===== config.mk =====
export PLATFORM = asap7
export DESIGN_NAME = sysahb_apb_bridge
export DESIGN_NICKNAME = d
export VERILOG_FILES = /design/src/rtl/sysahb_apb_bridge.sv
export SDC_FILE = /design/constraint.sdc
export NUM_CORES = 1
export LEC_CHECK = 0
export ABC_AREA = 1
export ABC_CLOCK_PERIOD_IN_PS = 180
export BUFFER_PORTS_ARGS = -buffer_cell BUFx2_ASAP7_75t_R
export CAP_MARGIN = 0
export CORE_AREA = 1 1 15.6 15.8
export CORNER = BC
export CTS_BUF_LIST = BUFx2_ASAP7_75t_R BUFx4_ASAP7_75t_R BUFx8_ASAP7_75t_R
export CTS_CLUSTER_DIAMETER = 30
export DETAILED_ROUTE_END_ITERATION = 10
export DIE_AREA = 0 0 16.6 16.8
export PLACE_DENSITY = 0.57
export SLEW_MARGIN = 20
export SYNTH_ARGS = -nofsm -noshare
export SYNTH_HDL_FRONTEND = slang
export SYNTH_SLANG_ARGS = --single-unit

===== constraint.sdc =====
# times in ps, capacitances in fF
create_clock -name sys_clk -period 180 [get_ports sys_clk]
set_clock_uncertainty 5 [all_clocks]
set_input_delay 18 -clock sys_clk [delete_from_list [all_inputs] [get_ports sys_clk]]
set_output_delay 18 -clock sys_clk [all_outputs]
set_load 2 [all_outputs]

===== src/rtl/sysahb_apb_bridge.sv =====
// ----------------------------------------------------------------------------
// sysahb_apb_bridge
//
// AHB-Lite slave to APB4 bridge for the HSEL2 slot of the system AHB slave
// multiplexer. Each accepted AHB transfer becomes exactly one APB SETUP/ACCESS
// transaction. The completion, error or read data is then returned with
// registered HREADYOUT/HRESP/HRDATA.
//
// Optional feature (compile-time macro): SYSAHB_APB_TIMEOUT_EN
//   When defined, an ACCESS-phase watchdog aborts a transfer after TIMEOUT
//   ACCESS cycles with PREADY low. The abort gives an AHB error response, and
//   a late PREADY is ignored. When undefined, ACCESS waits on PREADY forever.
//
// Parameters
//   AWIDTH   HADDR bits forwarded to PADDR (>= 3)
//   TIMEOUT  ACCESS-cycle limit, used only with SYSAHB_APB_TIMEOUT_EN
//
// Ports
//   sys_clk, sys_resetn        clock, async active-low reset
//   HSEL HREADY HTRANS HSIZE   AHB address-phase control
//   HWRITE HADDR HWDATA        AHB address/data
//   HREADYOUT HRESP HRDATA     AHB response (decoded from state / registered)
//   PSEL PENABLE PWRITE        APB control (PSEL/PENABLE decoded from state)
//   PADDR PWDATA PSTRB         APB address/data/strobes (registered)
//   PRDATA PREADY PSLVERR      APB completer response
// ----------------------------------------------------------------------------
module sysahb_apb_bridge #(
  parameter int AWIDTH  = 16,
  parameter int TIMEOUT = 255
) (
  input  logic              sys_clk,
  input  logic              sys_resetn,
  input  logic              HSEL,
  input  logic              HREADY,
  input  logic [1:0]        HTRANS,
  input  logic [1:0]        HSIZE,
  input  logic              HWRITE,
  input  logic [AWIDTH-1:0] HADDR,
  input  logic [31:0]       HWDATA,
  output logic              HREADYOUT,
  output logic              HRESP,
  output logic [31:0]       HRDATA,
  output logic              PSEL,
  output logic              PENABLE,
  output logic              PWRITE,
  output logic [AWIDTH-1:0] PADDR,
  output logic [31:0]       PWDATA,
  output logic [3:0]        PSTRB,
  input  logic [31:0]       PRDATA,
  input  logic              PREADY,
  input  logic              PSLVERR
);

  // state  | meaning
  // -------+-----------------------------------------------------------------
  // IDLE   | no transfer in flight; AHB ready, may accept
  // WDATA  | write data phase: AHB wait, HWDATA captured into PWDATA
  // SETUP  | APB setup phase (PSEL=1, PENABLE=0)
  // ACCESS | APB access phase (PSEL=1, PENABLE=1), holds while PREADY=0
  // DONE   | OKAY completion cycle, HRDATA valid for reads; may accept
  // ERR1   | first error cycle (HRESP=1, HREADYOUT=0)
  // ERR2   | second error cycle (HRESP=1, HREADYOUT=1); may accept
  typedef enum logic [2:0] {
    S_IDLE   = 3'd0,
    S_WDATA  = 3'd1,
    S_SETUP  = 3'd2,
    S_ACCESS = 3'd3,
    S_DONE   = 3'd4,
    S_ERR1   = 3'd5,
    S_ERR2   = 3'd6
  } state_t;

  state_t            r_state;
  logic [AWIDTH-1:0] r_paddr;
  logic              r_pwrite;
  logic [3:0]        r_pstrb;
  logic [31:0]       r_pwdata;
  logic [31:0]       r_hrdata;

  logic              w_accept_slot;
  logic              w_accept;
  logic [3:0]        w_strb;
  logic              w_unused;

`ifdef SYSAHB_APB_TIMEOUT_EN
  // At least 8 bits, wider if TIMEOUT needs it.
  localparam int TMO_W = ($clog2(TIMEOUT + 1) > 8) ? $clog2(TIMEOUT + 1) : 8;

  logic [TMO_W-1:0]  r_tmo_cnt;
  logic              w_tmo_hit;

  // The counter holds the number of ACCESS cycles already spent with PREADY
  // low. The current stalled cycle is the TIMEOUT-th when it equals
  // TIMEOUT-1.
  assign w_tmo_hit = (r_tmo_cnt == TMO_W'(TIMEOUT - 1));
`endif

  // The bridge can accept only when its own HREADYOUT is high.
  assign w_accept_slot = (r_state == S_IDLE) || (r_state == S_DONE) ||
                         (r_state == S_ERR2);
  assign w_accept      = w_accept_slot && HSEL && HREADY && HTRANS[1];

  // Write strobes from size and low address bits. Size 3 is not used by
  // the system masters and is treated as a word.
  always_comb begin
    w_strb = 4'b0000;
    case (HSIZE)
      2'b00:   w_strb = 4'b0001 << HADDR[1:0];
      2'b01:   w_strb = HADDR[1] ? 4'b1100 : 4'b0011;
      default: w_strb = 4'b1111;
    endcase
  end

  // SEQ and NONSEQ are handled the same way, so HTRANS[0] is not needed.
  assign w_unused = HTRANS[0] | (TIMEOUT == 0);

  always_ff @(posedge sys_clk or negedge sys_resetn) begin
    if (!sys_resetn) begin
      r_state   <= S_IDLE;
      r_paddr   <= '0;
      r_pwrite  <= 1'b0;
      r_pstrb   <= 4'b0000;
      r_pwdata  <= 32'h0;
      r_hrdata  <= 32'h0;
`ifdef SYSAHB_APB_TIMEOUT_EN
      r_tmo_cnt <= '0;
`endif
    end else begin
      case (r_state)
        S_IDLE, S_DONE, S_ERR2: begin
          if (w_accept) begin
            r_paddr  <= {HADDR[AWIDTH-1:2], 2'b00};
            r_pwrite <= HWRITE;
            r_pstrb  <= HWRITE ? w_strb : 4'b0000;
            r_state  <= HWRITE ? S_WDATA : S_SETUP;
          end else begin
            r_state  <= S_IDLE;
          end
        end

        S_WDATA: begin
          r_pwdata <= HWDATA;
          r_state  <= S_SETUP;
        end

        S_SETUP: begin
`ifdef SYSAHB_APB_TIMEOUT_EN
          r_tmo_cnt <= '0;
`endif
          r_state <= S_ACCESS;
        end

        S_ACCESS: begin
          if (PREADY) begin
            if (PSLVERR) begin
              r_hrdata <= 32'h0;
              r_state  <= S_ERR1;
            end else begin
              if (!r_pwrite) begin
                r_hrdata <= PRDATA;
              end
              r_state <= S_DONE;
            end
          end
`ifdef SYSAHB_APB_TIMEOUT_EN
          // Leaving ACCESS drops PSEL/PENABLE. A PREADY arriving later is
          // never seen because ERR1/ERR2 do not look at the APB side.
          else if (w_tmo_hit) begin
            r_hrdata <= 32'h0;
            r_state  <= S_ERR1;
          end else begin
            r_tmo_cnt <= r_tmo_cnt + TMO_W'(1);
          end
`endif
        end

        S_ERR1: begin
          r_state <= S_ERR2;
        end

        default: begin
          r_state <= S_IDLE;
        end
      endcase
    end
  end

  assign HREADYOUT = w_accept_slot;
  assign HRESP     = (r_state == S_ERR1) || (r_state == S_ERR2);
  assign HRDATA    = r_hrdata;
  assign PSEL      = (r_state == S_SETUP) || (r_state == S_ACCESS);
  assign PENABLE   = (r_state == S_ACCESS);
  assign PWRITE    = r_pwrite;
  assign PADDR     = r_paddr;
  assign PWDATA    = r_pwdata;
  assign PSTRB     = r_pstrb;

endmodule

Word level (Yosys, flattened, before mapping)
Index checks and enable logic that the tools add are counted.

storage, ports and cells
  bits in registers = 86
  logic and storage cells = 38
  input port bits = 91
  output and inout bits = 89

cells by class
  reductions and logical operators = 12
  eq/ne operators = 9
  shift operators = 1
  muxes and demuxes = 10

operators with widths
  operator             count
  $mux 32              2
  $pmux 3 s5           1
  $eq 3x3->1 const B   3
  $mux 4               2
  $pmux 4 s2           1
  $eq 3x2->1 const B   2
  $logic_or 1x1->1     4
  $mux 2               2
  $shl 1x2->4 const A  1
  $eq 3x1->1 const B   1
  $logic_and 1x1->1    3
  $logic_not 3->1      1
  $mux 3               1
  $reduce_and 3->1     1
  $reduce_or 3->1      1
  $eq 2x1->1 const B   1
  $logic_not 2->1      1
  $ne 2x1->1 const B   1
  $ne 2x2->1 const B   1
  $reduce_and 2->1     1
  $mux 1               1

Longest topological paths before layout
Gate-level depths: netlist (run 1).

  depth in word-level cells = 8
  gate-level depth with buffers = 7
  depth with buffers taken out = 5

Least setup slack after synthesis (run 1)
Ideal clock, no wire load.

  path kind = register to register
  start point = register r_state[2]
  end point = register r_pstrb[2], in the netlist PSTRB[2]
  slack = 10.2 ps
  buffers on the path = 2
  data required time = 159.7 ps
  arrival time = 149.6 ps
  library setup time = 15.3 ps
  period minus slack after synthesis = 169.8 ps
  cell stages (with the launch flop) = 7
  cells stage by stage = DFFASRHQNx1 -> INVx2 -> OAI21x1 -> BUFx4f -> BUFx4f -> OAI21x1 -> OAI21x1

on the way
  longest elaborated chain between the ends = 7
  elaborated cells on any way between the ends = 10
  those cells by class = eq/ne (2); reduce/logical (8)

RTL lines
  what                                                  line     text
  start, declared                                       73       state_t r_state;
  start signal, assigned                                135      r_state <= HWRITE ? S_WDATA : S_SETUP;
  $eq 3x3->1 / $logic_not 3->1 (equally long branches)  99, 129
  $logic_or 1x1->1 (2 in a row)                         99       assign w_accept_slot = (r_state == S_IDLE) || (r_state == S_DONE) ||
  $logic_and 1x1->1 (3 in a row)                        101      assign w_accept = w_accept_slot && HSEL && HREADY && HTRANS[1];
  $reduce_and 2->1 (no line) (*)                        -
  end signal, assigned                                  134      r_pstrb <= HWRITE ? w_strb : 4'b0000;
  end, declared                                         76       logic [3:0] r_pstrb;

Mark *: on every way between the ends. The rest lies on a longest branch, timed or not.
A chain may end at the register's enable or synchronous reset.

Worst setup path in the final report (run 1)
  start point = register r_state[2]
  end point = output port HRESP

on the way
  longest elaborated chain between the ends = 2
  elaborated cells on any way between the ends = 3
  those cells by class = eq/ne (2); reduce/logical (1)

RTL lines
  what                  line  text
  $eq 3x3->1            189   assign HRESP = (r_state == S_ERR1) || (r_state == S_ERR2);
  $logic_or 1x1->1 (*)  189
  end, declared         41    output logic HRESP,

Marks and branches as above.

==> results of run 1 <==
## how the worst min path moves through the flow
stage	endpoint	from	cells after the start	slack [ps]
after floorplan	HRDATA[0]	sys_resetn	0	-4
after global placement	PWDATA[14]	sys_resetn	1	19
after detailed placement	PWDATA[10]	sys_resetn	1	20
after CTS	PWDATA[15]	HWDATA[15]	5	-3
after global routing	PWDATA[6]	HWDATA[6]	5	-0.6
final	PWDATA[6]	HWDATA[6]	5	1
## through the flow
| stage | hold WS [ps] | setup TNS (ps) |
|---|---|---|
| 6_report | 1.32 | -13.1 |
| 5_1_grt | -0.640 | -51.6 |
| 4_1_cts | -2.69 | -15.6 |
| 3_5_place_dp | 19.6 | 0 |
| 3_3_place_gp | 19.4 | 0 |
| 2_1_floorplan | -3.90 | 0 |
## kinds of logic after synthesis
logic type | count (synthesis)
AOI/OAI and AO/OA | 118
buffers and inverters | 173
DFF | 86
other | 2
and+or+nand+nor | 139
## area by class of cell
class	count	area [µm²]	area share [%]
repair buffers	418	32.7	29.6
flip-flops and latches	86	32.6	29.5
multi-input cells	258	30.3	27.4
inverters	139	6.17	5.59
tie cells	88	3.85	3.49
well taps	108	3.15	2.85
clock buffers	12	1.44	1.31
clock inverters	3	0.219	0.198
## critical path: cells and delay by family (launching register included)
kind | cells | cell delay, ps
buffers and inverters | 2 | 29
flip-flops | 1 | 48
AO/OA/AOI/OAI | 1 | 14
AND/OR/NAND/NOR | 1 | 23
## timing repair
item | in CTS | in global routing
setup buffers | 5 | 9
endpoints found under the hold margin | 117 | 15
hold buffers | 182 | 15
pin swaps | 1 | 5
cloned | 0 | 2
endpoints found under the setup margin | 13 | 38
resized for setup | 6 | 13
## sequential cells by signal, indices dropped and copies added (netlist names)
signal / flops
PWRITE: 1
PSTRB: 4
r_state: 3
HRDATA: 32
PADDR: 14
PWDATA: 32
## metal layers
metal  vias to the layer above  global-route usage [%]  share of wire (%)
M1                        2411                       -                  -
M2                        3205                    15.8                 37
M3                         302                    15.9                 50
M4                         108                    2.63                7.7
M5                           2                    2.96                5.5
M6                           0                       0                  0
M7                           -                       0                  0
## cells in the final DEF (no fill, tap or decap)
cell / netlist / routed
TIEHIx1: 1 / 86
BUFx8: 0 / 3
BUFx4f: 5 / 1
NAND2x1: 2 / 2
INVx3: 1 / 2
BUFx12f: 3 / 3
NOR2x1: 71 / 71
NOR2x2: 29 / 29
NAND3x1: 1 / 1
INVx1: 135 / 134
INVx4: 0 / 1
BUFx6f: 1 / 16
AOI21x1: 69 / 69
TIELOx1: 1 / 2
AND3x1: 1 / 1
OAI21x1: 47 / 47
BUFx3: 17 / 28
AO21x1: 2 / 2
BUFx2: 8 / 369
INVx2: 3 / 5
BUFx4: 0 / 10
DFFASRHQNx1: 86 / 86
NOR3x1: 33 / 33
NAND2x2: 2 / 3
## power breakdown
group	internal, mW	switching (mW)
registers	1.27	0.180
clock network	0.202	0.249
logic	1.11	1.51
==> out/results.ini, run 1 <==
[outcome]
outcome=complete, but fails checks
failed_checks=negative setup slack

[routing]
dr.pass1.iters=3
vias=6028
ant_nets=0
drt-initial-drc-count=101
wl_m3_um=881
m4_length_um=135
via_per_inst=5.42
drc=0
wirelength_um=1760
m2_length_um=643
drt-wirelength-per-cell_um=1.58

[finish]
antenna-diode-count=0
design_area_um2=110
final_nets=1091
stdcell_count=1112
utilization_pct=52.1
fillCellCount=1091
final_layout_size_suffix_gt1_share_pct=46.8
syn2layout_area_growth_pct=52.1

[floorplan]
coreArea_um2=212
initial_utilization_pct=34.3
fp-row-count=54
die_w_um=16.6
dieArea_um2=279
die-height_um=16.8
num_io_pins=180

[yosys]
ys_types=21
syn_area_per_cell_um2=0.140
yosys.area.top_type_share_pct=44.9
ys_warn_count=1
synth_area_um2=72.6
synthTopCellsByArea=DFFASRHQNx1 (45%), AOI21x1 (11%), NOR2x1 (8.6%)
synth_xor_area_share_pct=0
synth_ff_type=DFFASRHQNx1
synth_compound_area_share_pct=18.9
synth_adder_area_share_pct=0
synthArstFlopShare_pct=100
syn-instance-count=518
ys_ff_latch=86
synth-simple-area-share_pct=22.7
synth.most_common_cell=INVx1
yosys.area.top_type=DFFASRHQNx1
yosys-top-cells-count=INVx1 (135), DFFASRHQNx1 (86), NOR2x1 (71), AOI21x1 (69), OAI21x1 (47)
synth.yosys.seq_area_share_pct=44.9
synth_comb_area_leader=simple AND/OR/NAND/NOR gates

[global_route]
grt_max_degree=34
grt_pass1_vias=5962
gr-usage-all-layers_pct=7.63
overflow=0
grt_pass1_wl_um=2760

[timing]
relSlewSlack_pct=80.0
period_share_pct=103
layout_min_cycle_time_ps=185
setup_violations=4
slew_violations=0
worst_pin_slew_ps=63.9
fmax_ghz=5.40
final-hold-violation-count=0
rsz0062_at_grt=true
layout_setup_ws_ps=-5.10

[placement]
gp_congestion=0.531
hpwl_um=1210
dp.cells=884
portBuffers=176
dpl_cell_area_um2=92.2
dpl_worst_slack_ps=1.13

[setup_path]
crit_type=reg -> out
max_stage_delay_ps=48
startpoint_type=flip-flop
startpoint=r_state[2]
critPathSlowestCell=DFFASRHQNx1
rrSetupSlack_ps=3
r2r_cells=8
cp.required_ps=157
reg2reg_from=r_state[2]
cp.arrival_ps=162
path_cells=INVx2, AND3x1, AO21x1, BUFx3
rr_endpoint=PSTRB[2]
endpoint_kind=output port
crit_path_max_fanout=4
cp-endpoint=HRESP

[clock_tree]
h-tree-depth=3
numClockSinks=86
clock_path_buffers=2
cts_tree=built
clk_latency_ps=47
cts_made_buffers=9
cts_root_buf=BUFx4
path_clk_slew_ps=19

[flow_run]
maxCapViolCount=0

[pwr]
power.density_mw_per_mm2=40900
finalPower_mw=4.52
irDropWorstVdd_mv=9.82
cellLeakagePower_nw=51.3

[min_path]
hold_class=in -> reg

(Power assumes the default switching activity.)
==> run 2: changes to the inputs <==
--- a/config.mk
+++ b/config.mk
@@ -7,15 +7,15 @@
 export LEC_CHECK = 0
 export ABC_AREA = 1
 export ABC_CLOCK_PERIOD_IN_PS = 180
-export BUFFER_PORTS_ARGS = -buffer_cell BUFx2_ASAP7_75t_R
 export CAP_MARGIN = 0
-export CORE_AREA = 1 1 15.6 15.8
+export CORE_AREA = 1 1 12.6 12.8
 export CORNER = BC
 export CTS_BUF_LIST = BUFx2_ASAP7_75t_R BUFx4_ASAP7_75t_R BUFx8_ASAP7_75t_R
 export CTS_CLUSTER_DIAMETER = 30
 export DETAILED_ROUTE_END_ITERATION = 10
-export DIE_AREA = 0 0 16.6 16.8
-export PLACE_DENSITY = 0.57
+export DIE_AREA = 0 0 13.6 13.8
+export DONT_BUFFER_PORTS = 1
+export PLACE_DENSITY = 0.71
 export SLEW_MARGIN = 20
 export SYNTH_ARGS = -nofsm -noshare
 export SYNTH_HDL_FRONTEND = slang
==> out/results.ini, run 2 (synthesis gave the netlist of run 1 again) <==
[timing]
final-hold-violation-count=0
whs_ps=1.22
setup_violations=16
relSlewSlack_pct=55.8
layout_min_cycle_time_ps=184
period_share_pct=102
layout_setup_ws_ps=-4.48
worst_pin_slew_ps=141
slew_violations=0
rsz0062_at_grt=true
fmax_ghz=5.42
tns_ps=-20.8

[placement]
portBuffers=0
hpwl_um=1000
gp_congestion=0.551
dpl_worst_slack_ps=5.14

[floorplan]
fp-row-count=43
initial_utilization_pct=54.1
die-height_um=13.8
num_io_pins=180
coreArea_um2=134
die_w_um=13.6
dieArea_um2=188

[outcome]
outcome=complete, but fails checks
failed_checks=negative setup slack

[routing]
drc=0
wirelength_um=1760
drt-initial-drc-count=86
m2_length_um=524
dr.pass1.iters=4
vias=5853
via_per_inst=5.84
drt-wirelength-per-cell_um=1.76
wl_m3_um=918
m4_length_um=200
ant_nets=0

[setup_path]
crit_type=reg -> reg
cp.arrival_ps=213
crit_path_max_fanout=25
startpoint_type=flip-flop
cp.required_ps=209
endpoint_kind=flip-flop

[min_path]
hold_class=in -> reg

[finish]
mostFrequentLayoutCell=BUFx2
antenna-diode-count=0
final_nets=1002
multiInputGateArea_um2=30.2
final_cell_mix=BUFx2 (296), INVx1 (134), DFFASRHQNx1 (86), TIEHIx1 (86), NOR2x1 (70)
final_layout_size_suffix_gt1_share_pct=41.9
utilization_pct=76.7
fillCellCount=589
seq_area_um2=32.6
syn2layout_area_growth_pct=41.8

[pwr]
power.density_mw_per_mm2=40600
cellLeakagePower_nw=46.4
irDropWorstVdd_mv=14.1

[global_route]
grt_pass1_wl_um=2360
grt_pass1_vias=4991
overflow=0
grt_max_degree=87
gr-usage-all-layers_pct=9.77

[clock_tree]
path_clk_slew_ps=20
clock_path_buffers=2
cts_root_buf=BUFx4
clk_latency_ps=48
numClockSinks=86
cts_made_buffers=9
h-tree-depth=3
cts_tree=built

[flow_run]
maxCapViolCount=0

[run 2: per-stage QoR]
stage | total power, mW | std cells | area, µm²
floorplan | 3.19 | 604 | 76.3
finish | 4.17 | 1002 | 103
global placement | 3.31 | 677 | 78.0
detailed placement | 3.34 | 677 | 78.0
CTS | 4.00 | 838 | 90.4
global route | 4.33 | 1002 | 103
[run 2: worst paths after layout]
check	start	to	slack [ps]	cells after the start
worst max-delay path	r_state[0]	PWDATA[21]	-4	6
worst min-delay path	PRDATA[31]	HRDATA[31]	1	6
worst max register to register	r_state[0]	PWDATA[21]	-4	6
worst min register to register	PWDATA[15]	PWDATA[15]	34	1
max in group asynchronous	sys_resetn	PSTRB[1]	116	4
min in group asynchronous	sys_resetn	PWDATA[12]	7	4
[run 2: routing by layer]
metal / global-route usage [%] / vias to the layer above / part of all wire [%]
M1: - / 2233 / -
M2: 19.6 / 3100 / 30
M3: 18.6 / 403 / 52
M4: 5.00 / 117 / 11
M5: 5.42 / 0 / 6.6
M6: 0 / 0 / 0
M7: 0 / - / 0
[run 2: area by class of cell]
class                           count  area share [%]
Timing Repair Buffer              330            25.3
Clock buffer                       10            1.06
Sequential cell                    86            31.7
Multi-Input combinational cell    257            29.4
Inverter                          139            5.99
Tap cell                           86            2.44
Clock inverter                      6           0.425
Tie cell                           88            3.74
[run 2: worst max-delay path: stages, from the launching register on]
cell	delay, ps
DFFASRHQNx1	51
BUFx3	21
NOR2x2	11
NAND2x2	21
BUFx24	29
NOR2x2	11
AOI21x1	10
[run 2: report_power, final]
part           internal, mW  switching, mW
combinational         0.853           1.44
clock                 0.161          0.257
sequential             1.27          0.190
total                  2.28           1.89
[run 2: what timing repair did]
action | in CTS | in global routing
endpoints found under the hold margin | 172 | 70
setup endpoints to repair | 3 | 25
hold buffers | 142 | 157
gates cloned | 0 | 1
setup buffers | 3 | 7
pin swaps | 0 | 1
